[config.mk]
export PLATFORM = ihp-sg13g2
export DESIGN_NAME = c3_src_loader
export DESIGN_NICKNAME = d
export VERILOG_FILES = /design/src/rtl/c3_src_loader.sv
export SDC_FILE = /design/constraint.sdc
export NUM_CORES = 1
export LEC_CHECK = 0
export ABC_AREA = 1
export BUFFER_PORTS_ARGS = -buffer_cell sg13g2_buf_1
export CORE_MARGIN = 25
export CORE_UTILIZATION = 52
export CTS_CLUSTER_SIZE = 6
export DETAILED_ROUTE_END_ITERATION = 7
export PLACE_DENSITY = 0.81
export SLEW_MARGIN = 20
export SYNTH_ARGS = -nofsm -noshare
export SYNTH_HDL_FRONTEND = slang
export SYNTH_SLANG_ARGS = --single-unit
[constraint.sdc]
create_clock -name clk -period 2.15 [get_ports clk]
set_input_delay 0.215 -clock clk [delete_from_list [all_inputs] [get_ports clk]]
set_output_delay 0.215 -clock clk [all_outputs]
set_load 0.03 [all_outputs]
[src/rtl/c3_src_loader.sv]
// Streams one frame of NUM_MAPS x MAP_WORDS source pixels into the C3 source buffer.
// Each accepted word is written one cycle later at {map index, word index}.
module c3_src_loader #(
  parameter int MAP_WORDS = 196,
  parameter int NUM_MAPS  = 6
) (
  input  logic        clk,
  input  logic        rst_n,
  input  logic        start,
  input  logic [15:0] in_data,
  input  logic        in_valid,
  output logic        in_ready,
  output logic [15:0] wr_data,
  output logic [31:0] wr_addr,
  output logic        we,
  output logic        busy,
  output logic        done
);

  localparam logic [1:0] IDLE  = 2'd0;
  localparam logic [1:0] LOAD  = 2'd1;
  localparam logic [1:0] DRAIN = 2'd2;
  localparam logic [1:0] DONE  = 2'd3;

  localparam logic [7:0] LAST_WORD = 8'(MAP_WORDS - 1);
  localparam logic [7:0] LAST_MAP  = 8'(NUM_MAPS - 1);

  logic [1:0] state;
  logic [7:0] word_cnt;
  logic [7:0] map_cnt;
  logic       accept;

  // Handshake depends on state only so upstream never sees a combinational loop.
  assign in_ready = (state == LOAD);
  assign busy     = (state != IDLE);
  assign done     = (state == DONE);
  assign accept   = in_valid & in_ready;

  always_ff @(posedge clk or negedge rst_n) begin
    if (!rst_n) begin
      state    <= IDLE;
      word_cnt <= 8'd0;
      map_cnt  <= 8'd0;
      we       <= 1'b0;
      wr_data  <= 16'd0;
      wr_addr  <= 32'd0;
    end else begin
      we <= accept;
      if (accept) begin
        wr_data <= in_data;
        wr_addr <= {16'h0000, map_cnt, word_cnt};
      end

      case (state)
        IDLE: begin
          if (start) begin
            state    <= LOAD;
            word_cnt <= 8'd0;
            map_cnt  <= 8'd0;
          end
        end
        LOAD: begin
          if (accept) begin
            if (word_cnt == LAST_WORD) begin
              word_cnt <= 8'd0;
              // Last word of the last map closes the frame.
              if (map_cnt == LAST_MAP) begin
                map_cnt <= 8'd0;
                state   <= DRAIN;
              end else begin
                map_cnt <= map_cnt + 8'd1;
              end
            end else begin
              word_cnt <= word_cnt + 8'd1;
            end
          end
        end
        DRAIN:   state <= DONE;
        DONE:    state <= IDLE;
        default: state <= IDLE;
      endcase
    end
  end

endmodule

======== Word level (Yosys, flattened, before mapping) ========
Index checks and enable logic that the tools add are counted.
cells by class
  add/subtract/negate cells ............... 2
  equal/unequal tests ..................... 9
  muxes and demuxes ....................... 13
  bitwise operators ....................... 1
  reductions and logical operators ........ 6
operators with widths
  cell                                                                     count
  8-bit 2-to-1 mux                                                         6
  8-bit one-hot mux with 2 select lines                                    2
  8-bit by 1-bit adder with 8-bit output, second input constant            2
  8-bit by 3-bit equality test with 1-bit output, second input constant    1
  8-bit equality test, second input constant                               1
  2-bit 2-to-1 mux                                                         4
  2-bit one-hot mux with 4 select lines                                    1
  4-bit AND reduction                                                      2
  2-bit by 1-bit inequality test with 1-bit output, second input constant  3
  2-bit equality test, second input constant                               2
  2-bit nonzero test                                                       2
  3-bit AND reduction                                                      1
  2-bit by 1-bit equality test with 1-bit output, second input constant    1
  2-bit zero test                                                          1
  2-bit inequality test, second input constant                             1
  1-bit AND                                                                1
word-level totals
  bits in registers ....................... 51
  bits of input ports ..................... 20
  output and inout port bits .............. 52
  word-level logic and storage cells ...... 37

======== Logic depth before layout (Yosys ltp) ========
Gate-level depths: netlist of run 1.
  depth in word-level cells ............... 5
  mapped depth ............................ 9
  mapped depth without buffers ............ 8

======== Worst setup path after synthesis of run 1 ========
OpenSTA, ideal clock, no wires.
  path type ............................... register to register
  from .................................... register state[0]
  to ...................................... register map_cnt[4]
  library setup time ...................... 128 ps
  data arrival time ....................... 836 ps
  required time ........................... 2022 ps
  path slack .............................. 1186 ps
  cell stages (with the launch flop) ...... 10
  buffers on the path ..................... 1
  clock period less this slack ............ 964 ps
  cell sequence ........................... dfrbpq_1 nor2_2 inv_2 nor2_2 nor2_2 inv_4 nand2_2 buf_4 nand2_1 o21ai_1
on the way
  word-level cells in the longest chain between the ends .. 4
  elaborated cells between the ends (all ways) .. 9
  those cells by class .................... 4 x eq/ne; 1 x mux; 1 x bitwise; 3 x reduce/logical
RTL lines
  element                                                            line    source
  start: declaration                                                 28      logic [1:0] state;
  start signal: assignment                                           41      state <= IDLE;
  start signal: assignment                                           57      state <= LOAD;
  start signal: assignment                                           69      state <= DRAIN;
  2-bit by 1-bit equality test with 1-bit output                     34, 54
  1-bit AND                                                          37      assign accept = in_valid & in_ready;
  2-bit by 1-bit inequality test with 1-bit output (no source line)  n/a
  4-bit AND reduction (no source line)                               n/a
  end signal: assignment                                             71      map_cnt <= map_cnt + 8'd1;
  end: declaration                                                   30      logic [7:0] map_cnt;
Several ways; a longest one is shown, not always the timed one.
A chain may end at the register's enable or synchronous reset.

======== Worst setup path in the final report of run 1 ========
  from .................................... register state[0]
  to ...................................... register wr_data[12]
on the way
  word-level cells in the longest chain between the ends .. 2
RTL lines
  element                                         line  source
  2-bit by 1-bit equality test with 1-bit output  34    assign in_ready = (state == LOAD);
  1-bit AND                                       37
  end signal: assignment                          50    wr_data <= in_data;
  end: declaration                                13    output logic [15:0] wr_data,
Every way passes these cells.

==> metrics.csv, run 1 <==
stage,metric,value,unit
hold_path,hp-class,input port to register,
route,drc,0,
clock_network,cts_setup_buffers,0,
run_status,status,completed,
sta,hold_viol_final,0,
critical_path,cp.required,2270,ps
critical_path,end_kind,register,
floorplan,dieArea,19700,um2
clock_network,clock_latency,230,ps
placed_design,dp_hpwl,6420,um
power,vdd_drop_max,4.28,mV
route,drtAntennaViolNets,0,
placed_design,gp_congestion,0.556,
route,num_vias,1773,
sta,final.setup.worst_slack,747,ps
yosys,synth_seq_cells,51,
clock_network,cts_resized,0,
floorplan,row_count,23,
sta,worst_pin_slew,227,ps
yosys,synthFlopType,dfrbpq_1,
clock_network,cts_buffers,9,
sta,holdWs,165,ps
critical_path,worstSetupStartpointType,register,
sta,rsz0062_at_grt,false,
yosys,avgSynthCellArea,17.6,um2
finish,post-route-util,0.619,
finish,stdcell_count,320,
power,finalPower,3.42,mW
critical_path,critPathTopFamily,buffers and inverters,
critical_path,worstSetupPathType,register to register,
grt,grt_antenna_before_repair,0,
floorplan,die_y,140,um
power,switchingPower,1.09,mW
grt,grt_pass1_wl,12000,um
clock_network,ctsLongestPathBuffers,2,
power,seqPwrFrac,0.563,
power,p_sw_frac,0.319,
finish,layout-drive-gt1-share,0.0719,
clock_network,cts_tree,done,
sta,fin_crit_sh,0.653,
route,routed_wirelength,7900,um
yosys,synth_area,4250,um2
yosys,synth.most_common_cell,dfrbpq_1,
route,via_per_inst,5.54,
power,combPwrFrac,0.330,
floorplan,initial_core_util,0.545,
grt,grt_pass1_vias,1829,
floorplan,core_area,7800,um2
critical_path,crit_top_cell,buf_1,
finish,finalInstanceArea,4830,um2
sta,timing.slew.headroom,0.909,
clock_network,clock_sinks,51,
finish,nets,337,
clock_network,htreeDepth,3,
sta,drv_fanout,0,
power,clkPwrFrac,0.107,
critical_path,path_max_fanout,8,
placed_design,port_buffers,55,
yosys,yosys.area.top_type,dfrbpq_1,
clock_network,hold_buffers,0,
critical_path,critPathMaxStageDelay,250,ps
placed_design,place_area,4670,um2
clock_network,cts-root-buf,buf_4,
critical_path,cpMaxStageDelayCell,dfrbpq_1,
floorplan,nWellTaps,0,
finish,diodes,0,
route,firstDrtPassIters,4,
sta,setup_tns,0,ps
flow_run,maxCapViolations,0,
sta,final-setup-viol-count,0,
yosys,synth_commonest_cells,"dfrbpq_1 (51), nand2_1 (38), nor2_1 (23)",
yosys,synth_seq_area_share,0.587,
placed_design,preCtsSetupSlack,753,ps
grt,grt_usage,0.0560,
floorplan,ios,72,
floorplan,die_w,140,um
yosys,synthCells,241,
sta,finClkSkew,3.26,ps
route,drt_iter0_markers,81,
yosys,ys_top_cells_by_area,"dfrbpq_1 (59%), mux2_1 (8.1%), nand2_1 (6.5%)",
power,power_density,707,nW/um2
grt,grt_max_degree,9,
sta,max_freq,0.713,GHz
grt,overflow,0,
finish,syn_to_final_growth,13.6,%
critical_path,crit_buf_inv,3,
yosys,ys_warn_count,1,
sta,finalCriticalPeriod,1400,ps
clock_network,clk_pin_slew,50,ps
sta,drv_slew,0,
critical_path,arrival,1520,ps
placed_design,dpl.cell_count,306,
critical_path,path_cells,"nand2_2, nor2b_2, buf_1, buf_1, buf_1, mux2_1",
yosys,yosysTopAreaCellShare,0.587,
power,intPower,2.33,mW
power,p_leak,208,nW
route,wl_per_cell,24.7,um
yosys,synth_cell_types,24,
## power by group through the flow
stage | combinational, mW | clock (mW) | sequential, mW
after floorplan | 0.576 | 0 | 2.20
after global placement | 1.13 | 0 | 1.94
after detailed placement | 1.15 | 0 | 1.95
after CTS | 1.15 | 0.372 | 1.93
after global routing | 1.25 | 0.409 | 1.95
final | 1.13 | 0.364 | 1.92
## layer usage
metal / share of wire / track usage / wire, um
Metal2: 0.49 / 0.136 / 3870
Metal3: 0.48 / 0.0909 / 3780
Metal4: 0.031 / 0.00235 / 244
Metal5: 0.00025 / 0 / 2
## registers in the layout, indices dropped and copies added (netlist names)
name      count
wr_addr      16
wr_data      16
map_cnt       8
word_cnt      8
state         2
we            1
## worst paths after layout
check / slack [ps] / from / depth (start not counted) / end
max: 750 / state[0]$_DFFE_PN0P_ / 6 / wr_data[12]$_DFFE_PN0P_
min in group asynchronous: 310 / rst_n / 1 / map_cnt[1]$_DFFE_PN0P_
min reg2reg: 290 / wr_addr[0]$_DFFE_PN0P_ / 2 / wr_addr[0]$_DFFE_PN0P_
max in group asynchronous: 1220 / rst_n / 4 / wr_data[11]$_DFFE_PN0P_
max reg2reg: 750 / state[0]$_DFFE_PN0P_ / 6 / wr_data[12]$_DFFE_PN0P_
min: 170 / in_data[14] / 2 / wr_data[14]$_DFFE_PN0P_
## cells by family after synthesis
family,share of synthesized area
other cells,0.00171
xor+xnor,0.00683
compound gates,0.0661
simple gates,0.172
mux,0.0811
flops,0.587
buf+inv,0.0845
## cells in the final DEF, fill, tap and decap left out, drive strengths merged
cell    netlist  routed
nand2        41      41
nand4         1       1
inv          25      30
nor2         27      27
a21oi        23      23
tielo         1      16
o21ai         6       6
nor3          8       8
nand3        12      12
nand2b        1       1
dfrbpq       51      51
a21o          1       1
buf          22      81
nor2b         1       1
xnor2         2       2
mux2         19      19
## area by class of cell
| type | count | area [um2] |
|---|---|---|
| inverter | 25 | 149 |
| multi-input combinational | 142 | 1390 |
| clock inverter | 5 | 27.2 |
| fill | 404 | 2970 |
| sequential | 51 | 2500 |
| tie | 16 | 116 |
| timing repair buffer | 72 | 523 |
| clock buffer | 9 | 131 |
Note: power is estimated with default switching activity, not from simulation.
==> run 2, diff against run 1 <==
Settings changed: CORE_UTILIZATION 52 to 47, PLACE_DENSITY 0.81 to 0.77.
Clock period 2.15 ns to 1.13 ns, I/O delays scaled along.
==> metrics.csv, run 2 (same netlist as run 1, synthesis figures left out) <==
stage,metric,value,unit
run_status,status,completed,
sta,worst_pin_slew,222,ps
finish,post-route-util,0.577,
critical_path,critPathMaxStageDelay,230,ps
floorplan,nWellTaps,0,
critical_path,rrSetupSlack,90,ps
floorplan,ios,72,
grt,grt_pass1_wl,12800,um
critical_path,worstSetupStartpointType,register,
clock_network,ctsLongestPathBuffers,2,
critical_path,critPathTopFamily,buffers and inverters,
floorplan,core_area,8580,um2
finish,finalInstanceArea,4950,um2
critical_path,r2r_cells,8,
placed_design,place_area,4770,um2
critical_path,crit_top_cell,buf_2,
finish,diodes,0,
clock_network,cts_tree,done,
sta,max_freq,0.946,GHz
finish,fill_cells,463,
critical_path,worstSetupPathType,register to output port,
route,num_vias,1786,
clock_network,clock_sinks,51,
clock_network,clk_pin_slew,50,ps
sta,timing.slew.headroom,0.911,
sta,fin_crit_sh,0.936,
clock_network,cts_buffers,9,
critical_path,end_kind,output port,
route,drt_iter0_markers,80,
finish,top_regs,"wr_addr x16, wr_data x16",
floorplan,die_y,145,um
power,finalPower,6.66,mW
critical_path,cp.required,1020,ps
flow_run,maxCapViolations,0,
sta,hold_viol_final,0,
power,p_leak,250,nW
critical_path,path_cells,"nand2_2, buf_2, inv_2, buf_2, buf_4",
placed_design,port_buffers,55,
floorplan,dieArea,21100,um2
critical_path,path_max_fanout,6,
placed_design,gp_congestion,0.547,
sta,holdWs,62.2,ps
critical_path,crit_cells,5,
clock_network,cts-root-buf,buf_4,
critical_path,cpMaxStageDelayCell,dfrbpq_2,
finish,nets,342,
sta,final-setup-viol-count,0,
floorplan,row_count,24,
finish,layout_common_cells,"buf_1 (63), dfrbpq_1 (49), nand2_1 (37)",
route,wl_per_cell,24.6,um
power,vdd_drop_max,13.6,mV
placed_design,dp_hpwl,6550,um
finish,syn_to_final_growth,16.4,%
floorplan,initial_core_util,0.496,
route,via_per_inst,5.50,
grt,overflow,0,
route,routed_wirelength,8000,um
route,firstDrtPassIters,4,
grt,grt_antenna_before_repair,0,
grt,grt_pass1_vias,1966,
grt,grt_max_degree,9,
grt,grt_usage,0.0537,
finish,mostFrequentLayoutCell,buf_1,
power,power_density,1350,nW/um2
sta,finalCriticalPeriod,1060,ps
sta,drv_slew,0,
clock_network,clock_latency,230,ps
hold_path,whs_path_depth,2,
clock_network,htreeDepth,3,
sta,drv_fanout,0,
clock_network,hold_buffers,0,
hold_path,hp-class,input port to register,
sta,finClkSkew,4.13,ps
critical_path,arrival,940,ps
finish,layout-drive-gt1-share,0.123,
floorplan,die_w,145,um
route,drtAntennaViolNets,0,
route,drc,0,
critical_path,crit_buf_inv,4,
[run 2: cell types whose count changed in the layout (fill, tap and decap cells not counted), sizes merged]
cell	change
buf	+5
[run 2: cell type report]
class / count / area, um2 / share of cell area
clock buffers: 9 / 131 / 0.0264
clock inverters: 5 / 27.2 / 0.00550
tie cells: 16 / 116 / 0.0235
inverters: 25 / 149 / 0.0301
repair buffers: 77 / 633 / 0.128
flip-flops and latches: 51 / 2500 / 0.505
multi-input cells: 142 / 1390 / 0.281
[run 2: worst paths after layout]
check,startpoint,end
worst max-delay path,state[0]$_DFFE_PN0P_,in_ready
worst min-delay path,in_data[9],wr_data[9]$_DFFE_PN0P_
worst max register to register,word_cnt[2]$_DFFE_PN0P_,map_cnt[4]$_DFFE_PN0P_
worst min register to register,wr_addr[0]$_DFFE_PN0P_,wr_addr[0]$_DFFE_PN0P_
max in group asynchronous,rst_n,wr_addr[1]$_DFFE_PN0P_
min in group asynchronous,rst_n,state[1]$_DFFE_PN0P_
[run 2: stage by stage]
stage	setup slack [ps]	instances	TNS, ps
floorplan	166	256	0
global placement	112	311	0
detailed placement	70.5	311	0
CTS	9.74	325	0
global route	-12.9	325	-23.3
finish	72.8	325	0
[run 2: layer usage]
layer / GRT usage / up-vias / routed length, um
Metal1: - / 951 / -
Metal2: 0.127 / 817 / 3970
Metal3: 0.0907 / 18 / 3920
Metal4: 0.000639 / 0 / 115
Metal5: 0 / - / 0
[run 2: report_power, final]
part | internal (mW) | switching, mW | total [mW]
logic | 0.827 | 1.46 | 2.29
clock network | 0.307 | 0.387 | 0.695
registers | 3.42 | 0.261 | 3.68
[run 2: timing repair]
item | in CTS | in global routing
setup buffers | 0 | 0
setup endpoints to repair | 1 | 12
cloned | 0 | 0
gates resized for setup | 3 | 4
==> run 3, diff against run 2 <==
Settings changed: CORE_UTILIZATION 47 to 40, PLACE_DENSITY 0.77 to default.
Clock period 1.13 ns to 1.05 ns, I/O delays scaled along.
==> metrics.csv, run 3 (same netlist as run 1, synthesis figures left out) <==
stage,metric,value,unit
route,routed_wirelength,8260,um
grt,grt_pass1_wl,12900,um
finish,layout_common_cells,"buf_1 (73), dfrbpq_1 (50), nand2_1 (37)",
grt,grt_usage,0.0495,
route,via_per_inst,5.34,
power,power_density,1440,nW/um2
power,combPwrFrac,0.349,
clock_network,htreeDepth,3,
finish,syn_to_final_growth,17.9,%
floorplan,nWellTaps,0,
finish,nets,353,
floorplan,ios,72,
clock_network,clk_pin_slew,50,ps
finish,stdcell_count,336,
route,dr_wl_metal4,129,um
route,firstDrtPassIters,4,
sta,setup_tns,0,ps
sta,fin_crit_sh,0.942,
route,num_vias,1793,
placed_design,gp_congestion,0.545,
sta,hold_viol_final,0,
grt,grt_antenna_before_repair,0,
power,p_sw_frac,0.320,
sta,drv_slew,0,
placed_design,dp_hpwl,6830,um
sta,rsz0062_at_grt,true,
critical_path,arrival,1100,ps
sta,finalCriticalPeriod,989,ps
critical_path,worstSetupPathType,register to register,
clock_network,hold_buffers,0,
grt,overflow,0,
clock_network,cts-root-buf,buf_4,
power,p_leak,339,nW
hold_path,hp-class,input port to register,
placed_design,port_buffers,55,
power,switchingPower,2.31,mW
critical_path,worstSetupStartpointType,register,
sta,max_freq,1.01,GHz
clock_network,cts_buffers,9,
clock_network,ctsLongestPathBuffers,2,
route,drc,0,
flow_run,maxCapViolations,0,
route,wl_per_cell,24.6,um
power,clkPwrFrac,0.104,
sta,worst_pin_slew,206,ps
route,drtAntennaViolNets,0,
sta,finClkSkew,7.09,ps
clock_network,cts_tree,done,
floorplan,dieArea,23400,um2
run_status,status,completed,
critical_path,rrSetupSlack,60,ps
finish,diodes,0,
placed_design,dpl.cell_count,320,
power,intPower,4.90,mW
power,vdd_drop_max,8.89,mV
floorplan,die_y,153,um
critical_path,end_kind,register,
route,routed-wl-metal3,4070,um
finish,layout-drive-gt1-share,0.134,
clock_network,clock_sinks,51,
route,drt_iter0_markers,105,
grt,grt_pass1_vias,1921,
critical_path,cp.required,1160,ps
floorplan,initial_core_util,0.423,
clock_network,clock_latency,230,ps
floorplan,die_w,153,um
route,routedLengthmetal2,4060,um
finish,mostFrequentLayoutCell,buf_1,
critical_path,path_max_fanout,8,
sta,timing.slew.headroom,0.918,
finish,top_regs,"wr_addr x16, wr_data x16",
floorplan,row_count,26,
power,seqPwrFrac,0.547,
sta,final-setup-viol-count,0,
sta,drv_fanout,0,
grt,grt_max_degree,9,
floorplan,core_area,10000,um2
run 3: cell count changes in the layout (fill, tap and decap cells not counted), sizes merged:
cell / change
buf: +11
run 3: critical path, cell delays in order (launching register included):
cell      delay, ps
dfrbpq_1        220
nand2_2          90
nor2b_2          80
buf_4           130
buf_2           150
mux2_1          190
run 3: repair_timing:
action	CTS	global route
gates resized for setup	1	13
endpoints found under the setup margin	1	20
hold endpoints to repair	0	0
setup buffers	0	2
run 3: path summary, 6_finish.rpt:
path	start	end	depth (start not counted)
setup / recovery	state[0]$_DFFE_PN0P_	wr_data[5]$_DFFE_PN0P_	5
hold / removal	in_data[4]	wr_data[4]$_DFFE_PN0P_	2
setup reg to reg	state[0]$_DFFE_PN0P_	wr_data[5]$_DFFE_PN0P_	5
hold reg to reg	wr_addr[0]$_DFFE_PN0P_	wr_addr[0]$_DFFE_PN0P_	2
max in group asynchronous	rst_n	wr_data[13]$_DFFE_PN0P_	3
min in group asynchronous	rst_n	word_cnt[2]$_DFFE_PN0P_	2
run 3: metal layers:
layer / vias to the layer above / part of all wire / GRT usage
Metal1: 974 / - / -
Metal5: - / 0 / 0
Metal2: 801 / 0.49 / 0.114
Metal4: 0 / 0.016 / 0
Metal3: 18 / 0.49 / 0.0863
run 3: final cells by class:
class / instances / area (um2)
fill: 576 / 5030
sequential: 51 / 2500
clock buffer: 9 / 131
multi-input combinational: 142 / 1420
tie: 16 / 116
clock inverter: 5 / 27.2
inverter: 25 / 149
timing repair buffer: 88 / 677
run 3: power groups by stage:
stage,clock network (mW),registers (mW),logic (mW)
floorplan,0,4.50,1.18
global placement,0,3.95,2.48
detailed placement,0,3.98,2.49
CTS,0.774,3.94,2.51
global route,0.847,4.00,2.78
finish,0.749,3.94,2.51
run 3: stage by stage:
| stage | power (mW) | hold WS, ps | instance area (um2) | utilization | setup slack [ps] |
|---|---|---|---|---|---|
| final | 7.21 | 69.5 | 5020 | 0.499 | 61.3 |
| after global routing | 7.63 | 36.6 | 5020 | 0.499 | -7.29 |
| after detailed placement | 6.47 | 287 | 4800 | 0.477 | 67.8 |
| after CTS | 7.22 | 52.9 | 4960 | 0.493 | 9.23 |
| after floorplan | 5.68 | 202 | 4360 | - | 85.8 |
| after global placement | 6.43 | 275 | 4800 | 0.477 | 84.3 |
